File: src/rtl/alu_arbiter_if.sv
// Bus bundle between the requesters, the shared ALU and the response consumer
// on one side and alu_arbiter on the other.
interface alu_arbiter_if #(
   parameter int WIDTH = 32
);
   logic             r0_valid;
   logic             r1_valid;
   logic             r0_ready;
   logic             r1_ready;
   logic [3:0]       r0_op;
   logic [3:0]       r1_op;
   logic [WIDTH-1:0] r0_a;
   logic [WIDTH-1:0] r0_b;
   logic [WIDTH-1:0] r1_a;
   logic [WIDTH-1:0] r1_b;
   logic [3:0]       alu_op;
   logic [WIDTH-1:0] alu_a;
   logic [WIDTH-1:0] alu_b;
   logic [WIDTH-1:0] alu_result;
   logic             alu_zero;
   logic             rsp_valid;
   logic             rsp_ready;
   logic             rsp_id;
   logic [WIDTH-1:0] rsp_result;
   logic             rsp_zero;
   logic             rsp_illegal;
   logic             busy;

   modport slave (
      input  r0_valid, r1_valid, r0_op, r1_op, r0_a, r0_b, r1_a, r1_b,
      input  alu_result, alu_zero, rsp_ready,
      output r0_ready, r1_ready, alu_op, alu_a, alu_b,
      output rsp_valid, rsp_id, rsp_result, rsp_zero, rsp_illegal, busy
   );

   modport master (
      output r0_valid, r1_valid, r0_op, r1_op, r0_a, r0_b, r1_a, r1_b,
      output alu_result, alu_zero, rsp_ready,
      input  r0_ready, r1_ready, alu_op, alu_a, alu_b,
      input  rsp_valid, rsp_id, rsp_result, rsp_zero, rsp_illegal, busy
   );
endinterface

File: src/rtl/alu_arbiter.sv
// Round-robin arbiter/sequencer sharing one combinational ALU between two
// requesters: IDLE grants and latches, EXEC captures the ALU, RESP holds the tagged response.
module alu_arbiter #(
   parameter int WIDTH = 32
) (
   input  logic          clk,
   input  logic          rst_n,
   alu_arbiter_if.slave  bus
);
   localparam logic [1:0] ST_IDLE = 2'd0;
   localparam logic [1:0] ST_EXEC = 2'd1;
   localparam logic [1:0] ST_RESP = 2'd2;

   logic [1:0]       state_q, state_d;
   logic             last_grant_q, last_grant_d;
   logic [3:0]       op_q, op_d;
   logic [WIDTH-1:0] a_q, a_d;
   logic [WIDTH-1:0] b_q, b_d;
   logic             id_q, id_d;
   logic             rsp_valid_q, rsp_valid_d;
   logic             rsp_id_q, rsp_id_d;
   logic [WIDTH-1:0] rsp_result_q, rsp_result_d;
   logic             rsp_zero_q, rsp_zero_d;
   logic             rsp_illegal_q, rsp_illegal_d;
   logic             busy_q, busy_d;
   logic             grant0_s, grant1_s, accept_s;

   function automatic logic op_illegal(input logic [3:0] op);
      return (op < 4'h9) || (op > 4'hC);
   endfunction

   // Grant: a tie goes to the requester not served last.
   always_comb begin
      grant0_s = 1'b0;
      grant1_s = 1'b0;
      if (state_q == ST_IDLE) begin
         if (bus.r0_valid && bus.r1_valid) begin
            grant0_s = last_grant_q;
            grant1_s = ~last_grant_q;
         end else begin
            grant0_s = bus.r0_valid;
            grant1_s = bus.r1_valid;
         end
      end else begin
         grant0_s = 1'b0;
         grant1_s = 1'b0;
      end
   end

   assign accept_s = grant0_s | grant1_s;

   // Next-state and datapath capture for the three-phase sequence.
   always_comb begin
      state_d       = state_q;
      last_grant_d  = last_grant_q;
      op_d          = op_q;
      a_d           = a_q;
      b_d           = b_q;
      id_d          = id_q;
      rsp_valid_d   = rsp_valid_q;
      rsp_id_d      = rsp_id_q;
      rsp_result_d  = rsp_result_q;
      rsp_zero_d    = rsp_zero_q;
      rsp_illegal_d = rsp_illegal_q;
      case (state_q)
         ST_IDLE: begin
            if (accept_s) begin
               op_d         = grant1_s ? bus.r1_op : bus.r0_op;
               a_d          = grant1_s ? bus.r1_a  : bus.r0_a;
               b_d          = grant1_s ? bus.r1_b  : bus.r0_b;
               id_d         = grant1_s;
               last_grant_d = grant1_s;
               state_d      = ST_EXEC;
            end else begin
               state_d = ST_IDLE;
            end
         end
         ST_EXEC: begin
            rsp_result_d  = bus.alu_result;
            rsp_zero_d    = bus.alu_zero;
            rsp_illegal_d = op_illegal(op_q);
            rsp_id_d      = id_q;
            rsp_valid_d   = 1'b1;
            state_d       = ST_RESP;
         end
         ST_RESP: begin
            if (bus.rsp_ready) begin
               rsp_valid_d = 1'b0;
               state_d     = ST_IDLE;
            end else begin
               state_d = ST_RESP;
            end
         end
         default: begin
            rsp_valid_d = 1'b0;
            state_d     = ST_IDLE;
         end
      endcase
      busy_d = (state_d != ST_IDLE);
   end

   // State and output registers; reset also discards any in-flight response.
   always_ff @(posedge clk or negedge rst_n) begin
      if (!rst_n) begin
         state_q       <= ST_IDLE;
         last_grant_q  <= 1'b1;
         op_q          <= 4'h0;
         a_q           <= {WIDTH{1'b0}};
         b_q           <= {WIDTH{1'b0}};
         id_q          <= 1'b0;
         rsp_valid_q   <= 1'b0;
         rsp_id_q      <= 1'b0;
         rsp_result_q  <= {WIDTH{1'b0}};
         rsp_zero_q    <= 1'b0;
         rsp_illegal_q <= 1'b0;
         busy_q        <= 1'b0;
      end else begin
         state_q       <= state_d;
         last_grant_q  <= last_grant_d;
         op_q          <= op_d;
         a_q           <= a_d;
         b_q           <= b_d;
         id_q          <= id_d;
         rsp_valid_q   <= rsp_valid_d;
         rsp_id_q      <= rsp_id_d;
         rsp_result_q  <= rsp_result_d;
         rsp_zero_q    <= rsp_zero_d;
         rsp_illegal_q <= rsp_illegal_d;
         busy_q        <= busy_d;
      end
   end

   assign bus.r0_ready    = grant0_s;
   assign bus.r1_ready    = grant1_s;
   assign bus.alu_op      = op_q;
   assign bus.alu_a       = a_q;
   assign bus.alu_b       = b_q;
   assign bus.rsp_valid   = rsp_valid_q;
   assign bus.rsp_id      = rsp_id_q;
   assign bus.rsp_result  = rsp_result_q;
   assign bus.rsp_zero    = rsp_zero_q;
   assign bus.rsp_illegal = rsp_illegal_q;
   assign bus.busy        = busy_q;
endmodule

File: src/flat_wrapper.sv
// flat-port wrapper written by rule: the top's interface ports become plain ports
module alu_arbiter_flat 
#(
   parameter int WIDTH = 32
)
  (clk, rst_n, bus_r0_valid, bus_r1_valid, bus_r0_op, bus_r1_op, bus_r0_a, bus_r0_b, bus_r1_a, bus_r1_b, bus_alu_result, bus_alu_zero, bus_rsp_ready, bus_r0_ready, bus_r1_ready, bus_alu_op, bus_alu_a, bus_alu_b, bus_rsp_valid, bus_rsp_id, bus_rsp_result, bus_rsp_zero, bus_rsp_illegal, bus_busy);
  alu_arbiter_if #(.WIDTH(WIDTH)) bus_i ();
  input  logic clk;
  input  logic rst_n;
  input wire logic [$bits(bus_i.r0_valid)-1:0] bus_r0_valid;
  input wire logic [$bits(bus_i.r1_valid)-1:0] bus_r1_valid;
  input wire logic [$bits(bus_i.r0_op)-1:0] bus_r0_op;
  input wire logic [$bits(bus_i.r1_op)-1:0] bus_r1_op;
  input wire logic [$bits(bus_i.r0_a)-1:0] bus_r0_a;
  input wire logic [$bits(bus_i.r0_b)-1:0] bus_r0_b;
  input wire logic [$bits(bus_i.r1_a)-1:0] bus_r1_a;
  input wire logic [$bits(bus_i.r1_b)-1:0] bus_r1_b;
  input wire logic [$bits(bus_i.alu_result)-1:0] bus_alu_result;
  input wire logic [$bits(bus_i.alu_zero)-1:0] bus_alu_zero;
  input wire logic [$bits(bus_i.rsp_ready)-1:0] bus_rsp_ready;
  output wire logic [$bits(bus_i.r0_ready)-1:0] bus_r0_ready;
  output wire logic [$bits(bus_i.r1_ready)-1:0] bus_r1_ready;
  output wire logic [$bits(bus_i.alu_op)-1:0] bus_alu_op;
  output wire logic [$bits(bus_i.alu_a)-1:0] bus_alu_a;
  output wire logic [$bits(bus_i.alu_b)-1:0] bus_alu_b;
  output wire logic [$bits(bus_i.rsp_valid)-1:0] bus_rsp_valid;
  output wire logic [$bits(bus_i.rsp_id)-1:0] bus_rsp_id;
  output wire logic [$bits(bus_i.rsp_result)-1:0] bus_rsp_result;
  output wire logic [$bits(bus_i.rsp_zero)-1:0] bus_rsp_zero;
  output wire logic [$bits(bus_i.rsp_illegal)-1:0] bus_rsp_illegal;
  output wire logic [$bits(bus_i.busy)-1:0] bus_busy;
  assign bus_i.r0_valid = bus_r0_valid;
  assign bus_i.r1_valid = bus_r1_valid;
  assign bus_i.r0_op = bus_r0_op;
  assign bus_i.r1_op = bus_r1_op;
  assign bus_i.r0_a = bus_r0_a;
  assign bus_i.r0_b = bus_r0_b;
  assign bus_i.r1_a = bus_r1_a;
  assign bus_i.r1_b = bus_r1_b;
  assign bus_i.alu_result = bus_alu_result;
  assign bus_i.alu_zero = bus_alu_zero;
  assign bus_i.rsp_ready = bus_rsp_ready;
  assign bus_r0_ready = bus_i.r0_ready;
  assign bus_r1_ready = bus_i.r1_ready;
  assign bus_alu_op = bus_i.alu_op;
  assign bus_alu_a = bus_i.alu_a;
  assign bus_alu_b = bus_i.alu_b;
  assign bus_rsp_valid = bus_i.rsp_valid;
  assign bus_rsp_id = bus_i.rsp_id;
  assign bus_rsp_result = bus_i.rsp_result;
  assign bus_rsp_zero = bus_i.rsp_zero;
  assign bus_rsp_illegal = bus_i.rsp_illegal;
  assign bus_busy = bus_i.busy;
  alu_arbiter #(.WIDTH(WIDTH)) u_core (.clk(clk), .rst_n(rst_n), .bus(bus_i));
endmodule
File: config.mk
export PLATFORM = asap7
export DESIGN_NAME = alu_arbiter_flat
export DESIGN_NICKNAME = d
export VERILOG_FILES = /design/src/rtl/alu_arbiter_if.sv /design/src/rtl/alu_arbiter.sv /design/src/flat_wrapper.sv
export SDC_FILE = /design/constraint.sdc
export NUM_CORES = 1
export LEC_CHECK = 0
export ABC_AREA = 1
export CAP_MARGIN = 20
export CELL_PAD_IN_SITES_DETAIL_PLACEMENT = 1
export CELL_PAD_IN_SITES_GLOBAL_PLACEMENT = 2
export CORE_MARGIN = 1
export CORE_UTILIZATION = 30
export CORNER = TC
export CTS_BUF_LIST = BUFx16f_ASAP7_75t_R
export CTS_CLUSTER_SIZE = 12
export DETAILED_ROUTE_END_ITERATION = 8
export DONT_BUFFER_PORTS = 1
export PLACE_DENSITY_LB_ADDON = 0.05
export SLEW_MARGIN = 0
export SYNTH_ARGS = -nofsm -noshare
export SYNTH_HDL_FRONTEND = slang
export SYNTH_SLANG_ARGS = --single-unit
export TNS_END_PERCENT = 100
File: constraint.sdc
# times in ps, capacitances in fF
create_clock -name clk -period 280 [get_ports clk]
set_clock_uncertainty 5 [all_clocks]
set_input_delay 56 -clock clk [delete_from_list [all_inputs] [get_ports clk]]
set_output_delay 56 -clock clk [all_outputs]
set_load 2 [all_outputs]
* Word-level counts from Yosys, hierarchy flattened
Cells that the tools add are included.
Widths: inputs -> output; s select.
** Word-level totals
- Memories kept :: 0
- Memory bits (read-only) :: 0
- Input port bits :: 174
- Memory bits (writable) :: 0
- Bits in latches :: 0
- Bits in registers :: 109
** Cells by class
- Equality and inequality tests :: 3
- Mux-type cells :: 12
- Multiply operators :: 0
- Div/mod/pow operators :: 0
- Reductions and logical operators :: 6
- Shifts and indexed selects :: 0
- $add $sub $neg :: 0
- Bitwise gates (word level) :: 3
- Magnitude comparators :: 2
** Operators with widths (count)
- $mux 32 :: 2
- $mux 1 :: 6
- $pmux 2 s3 :: 1
- $gt 4x4->1 const B :: 1
- $lt 4x4->1 const B :: 1
- $mux 4 :: 1
- $reduce_and 2->1 :: 2
- $pmux 1 s3 :: 1
- $eq 2x1->1 const B :: 1
- $eq 2x2->1 const B :: 1
- $logic_not 2->1 :: 1
- $mux 2 :: 1
- $ne 2x2->1 const B :: 1
- $not 1->1 :: 2
- $reduce_bool 2->1 :: 1
- $logic_and 1x1->1 :: 1
- $logic_or 1x1->1 :: 1
- $or 1x1->1 :: 1

* Logic depth before layout (Yosys ltp)
- Depth after elaboration :: 7
- Gate-level depth with buffers :: 7
- Depth with buffers taken out :: 5

* Worst setup path before layout
OpenSTA, ideal clock, no wires.
- Path kind :: reg-to-reg
- Start point :: register u_core.last_grant_q
- End point :: register u_core.b_q[12], in the netlist u_core.bus.alu_b[12]
- Data required time :: 251.9 ps
- Arrival :: 220.0 ps
- Setup time :: 23.1 ps
- Stages on the path, launching flop included :: 7
- Slack :: 31.9 ps
- Path buffers :: 1
- Cells stage by stage :: DFFASRHQNx1 -> INVx1 -> AOI21x1 -> OAI21x1 -> BUFx6f -> NAND2x1 -> OAI21x1
** Between the ends
- Cells in the longest elaborated chain, start to end :: 5
- Elaborated cells between the ends (all ways) :: 8
** RTL lines
- start, declared :: line alu_arbiter.sv:15 : logic last_grant_q, last_grant_d;
- start signal, assigned :: line alu_arbiter.sv:119 : last_grant_q <= last_grant_d;
- $not 1->1 :: line alu_arbiter.sv:39 : grant1_s = ~last_grant_q;
- $mux 1 :: line alu_arbiter.sv:37 : if (bus.r0_valid && bus.r1_valid) begin
- $mux 1 :: line alu_arbiter.sv:36 : if (state_q == ST_IDLE) begin
- $or 1x1->1 :: line alu_arbiter.sv:50 : assign accept_s = grant0_s | grant1_s;
- $reduce_and 2->1 (no source line)
- end signal, assigned :: line alu_arbiter.sv:109 : b_q <= {WIDTH{1'b0}};
- end, declared :: line alu_arbiter.sv:18 : logic [WIDTH-1:0] b_q, b_d;
Several ways; a longest one is shown, not always the timed one.
A chain may end at the register's enable or synchronous reset.

* Worst setup path after layout
- Start point :: register u_core.state_q[0]
- End point :: register u_core.b_q[17], in the netlist u_core.bus.alu_b[17]
** Between the ends
- Cells in the longest elaborated chain, start to end :: 4
- Elaborated cells between the ends (all ways) :: 6
** RTL lines
- start, declared :: line alu_arbiter.sv:14 : logic [1:0] state_q, state_d;
- start signal, assigned :: line alu_arbiter.sv:118 : state_q <= state_d;
- $logic_not 2->1 * :: line alu_arbiter.sv:36, alu_arbiter.sv:65
- $mux 1 :: line alu_arbiter.sv:36
- $or 1x1->1 :: line alu_arbiter.sv:50
- $reduce_and 2->1 (no source line)
Every way passes the cells marked *; elsewhere a longest branch is shown, timed or not.

==> run_results.csv <==
group,metric,value,unit
status,outcome,"finished with violations",
status,violations,"negative setup slack",
timing,finalCritPeriodShare,106,%
final_layout,multiInputGateArea,36.1,µm²
die,die_w,19.3,µm
timing,fmax,3380,MHz
setup_path,path_class,"flop to flop",
die,start_util,30.6,%
power_and_ir_drop,clock_power_share,15.4,%
placement,io_buffers,0,
setup_path,path_cells,"NAND2x1 > INVx3 > BUFx6f > AND3x1 > OAI21x1",
synth,synth_area,89.5,µm²
detailed_routing,drt_iter0_drc,111,
detailed_routing,drt_wl_total,2540,µm
synth,synth_cell_types,20,
clocking,cts_buffers,9,
clocking,cts-root-buf,"BUFx16f",
power_and_ir_drop,finalPower,2810,µW
clocking,clk_pin_slew_worst_paths,21,ps
detailed_routing,vias,6307,
setup_path,crit_slowest_cell,"DFFASRHQNx1",
die,fp.dieH,19.3,µm
die,die_area,371,µm²
timing,rsz0062_at_grt,"true",
power_and_ir_drop,switchingPower,1270,µW
timing,setup_ws,-16.1,ps
final_layout,final_nets,969,
placement,dp_slack,9.15,ps
final_layout,register_area,41.3,µm²
setup_path,path_buf_inv,2,
setup_path,path_max_fanout,68,
detailed_routing,firstDrtPassIters,3,
power_and_ir_drop,seq_power_share,32.0,%
clocking,clkLatencyLatePin,52,ps
global_routing,grt_pass1_vias,6093,
final_layout,mostFrequentLayoutCells,"INVx1 (182), DFFASRHQNx1 (109), TIEHIx1 (109)",
setup_path,worstPathRequired,305,ps
global_routing,grt_max_degree,110,
synth,synth.ff_latch_count,109,
global_routing,gr-total-overflow,0,
timing,setup_viol,31,
timing,slew_violations,0,
setup_path,cp-start-kind,"flop",
power_and_ir_drop,power_density,27900,mW/mm²
placement,gp_congestion,0.542,
placement,dp_cells,898,
detailed_routing,wl_per_cell,2.74,µm
synth,syn_inst,698,
setup_path,critPathMaxStageDelay,65,ps
final_layout,synthToLayoutAreaGrowth,12.4,%
final_layout,drive_above_1_share,6.00,%
flow_run,maxCapViolations,0,
die,num_rows,63,
clocking,cts_sinks,109,
final_layout,fillers,1710,
synth,avgSynthCellArea,0.128,µm²
detailed_routing,drc_errors,0,
clocking,cts.htree.levels,3,
clocking,cts.path.max_buffers,2,
placement,hpwl,1750,µm
power_and_ir_drop,swShare,45.3,%
timing,relSlewSlack,30.9,%
power_and_ir_drop,combPwrFrac,52.6,%
power_and_ir_drop,peakVddDrop,8.53,mV
setup_path,arrival,321,ps
timing,max_slew.worst_pin.slew,221,ps
clocking,cts_tree,"done",
final_layout,instances_no_fill,926,
detailed_routing,detail-route-antenna-nets,0,
detailed_routing,routed_via_density,6.81,
final_layout,antenna-diode-count,0,
power_and_ir_drop,p_int,1540,µW
timing,hold_viol_final,0,
timing,min_period,296,ps
die,ios,281,
setup_path,cp_top_family,"simple AND/OR/NAND/NOR gates",
synth,ys_warn_count,1,
synth,yosysSeqAreaShare,46.2,%
global_routing,grt_first_pass_wirelength,3660,µm
setup_path,end_kind,"flop",
final_layout,final_common_cell,"INVx1",
die,core,293,µm²
global_routing,grt_use_total,8.13,%
power_and_ir_drop,p_leak,0.0616,µW
worst_hold_path,hp-class,"input pin to flop",
cell usage after synthesis:
cell type,instances,area (µm²)
AND2x2,1,0.0875
AND3x1,101,8.84
AO21x1,36,3.15
AOI21x1,71,8.28
AOI22x1,1,0.146
BUFx2,30,2.19
BUFx3,8,0.700
BUFx6f,8,1.17
DFFASRHQNx1,109,41.3
INVx1,181,7.92
INVx3,1,0.0729
NAND2x1,68,5.95
NAND2x2,5,0.729
NAND3x1,1,0.160
NOR2x1,3,0.262
OA21x2,1,0.102
OAI21x1,70,8.16
OR3x1,1,0.0875
TIEHIx1,1,0.0437
XOR2x2,1,0.160
layout make-up:
class / instances / share of cell area, %
sequential: 109 / 41.1
tie: 109 / 4.74
clock inverter: 7 / 0.840
tap: 126 / 3.65
inverter: 182 / 7.94
multi-input combinational: 360 / 35.9
clock buffer: 9 / 2.87
timing repair buffer: 24 / 3.00
power groups by stage:
stage	logic (µW)	registers (µW)	clock network, µW
after floorplan	1310	904	0
after global placement	1420	914	0
after detailed placement	1440	915	0
after CTS	1490	902	440
after global routing	1570	910	458
final	1470	899	432
timing repair:
| action | CTS | global route |
|---|---|---|
| hold buffers | 1 | 0 |
| cloned | 2 | 2 |
| setup endpoints to repair | 2 | 15 |
| pin swaps | 2 | 2 |
| hold endpoints to repair | 109 | 0 |
| setup buffers | 5 | 2 |
flip-flops by register name, summed over array words and instances, names as in the netlist:
register                count
u_core.bus.alu_a           32
u_core.bus.alu_b           32
u_core.bus.rsp_result      32
u_core.bus.alu_op           4
u_core.state_q              2
u_core.bus.busy             1
u_core.bus.rsp_id           1
u_core.bus.rsp_illegal      1
u_core.bus.rsp_valid        1
u_core.bus.rsp_zero         1
u_core.id_q                 1
u_core.last_grant_q         1
worst register-to-register path: cells and delay by family (launching register included):
family / cells / stage delay, ps
buf+inv: 2 / 43
compound gates: 1 / 14
flops: 1 / 65
simple gates: 2 / 146
per-stage QoR:
step / TNS (ps) / area (µm²) / hold slack (ps) / util [%]
2_1_floorplan: 0 / 94.2 / 24.3 / -
3_3_place_gp: 0 / 95.6 / 32.3 / 32.6
3_5_place_dp: 0 / 95.6 / 33.0 / 32.6
4_1_cts: 0 / 100 / 1.91 / 34.2
5_1_grt: -3.53 / 101 / 0.759 / 34.3
6_report: -292 / 101 / 0.394 / 34.3
path summary, 6_finish.rpt:
| kind | to | startpoint | slack (ps) | cells past startpoint |
|---|---|---|---|---|
| max in group asynchronous | u_core.last_grant_q$_DFFE_PN1P_ | rst_n | 145 | 1 |
| min reg2reg | u_core.bus.rsp_illegal$_DFFE_PN0P_ | u_core.bus.rsp_illegal$_DFFE_PN0P_ | 54 | 1 |
| min | u_core.bus.alu_a[3]$_DFFE_PN0P_ | bus_r0_a[3] | 0.4 | 2 |
| min in group asynchronous | u_core.bus.alu_b[29]$_DFFE_PN0P_ | rst_n | 5 | 1 |
| max | u_core.bus.alu_b[17]$_DFFE_PN0P_ | u_core.state_q[0]$_DFF_PN0_ | -16 | 5 |
| max reg2reg | u_core.bus.alu_b[17]$_DFFE_PN0P_ | u_core.state_q[0]$_DFF_PN0_ | -16 | 5 |
routing by layer:
layer	part of all wire, %	vias up	GRT usage (%)	wire, µm
M4	14	179	5.17	350
M6	0	0	0	0
M7	0	-	0	0
M1	-	2236	-	-
M2	36	3430	16.7	904
M5	9.7	4	4.71	245
M3	41	458	14.1	1040
logic make-up (layout without fill, tap and decap cells):
family | after synthesis | after routing | synth area share (%)
flops | 109 | 109 | 46.2
xor+xnor | 1 | 1 | 0.179
compound gates | 179 | 179 | 22.2
simple gates | 180 | 180 | 18.0
buf+inv | 228 | 222 | 13.5
other cells | 1 | 109 | 0.0489
Power figures use the tool's default switching activity.
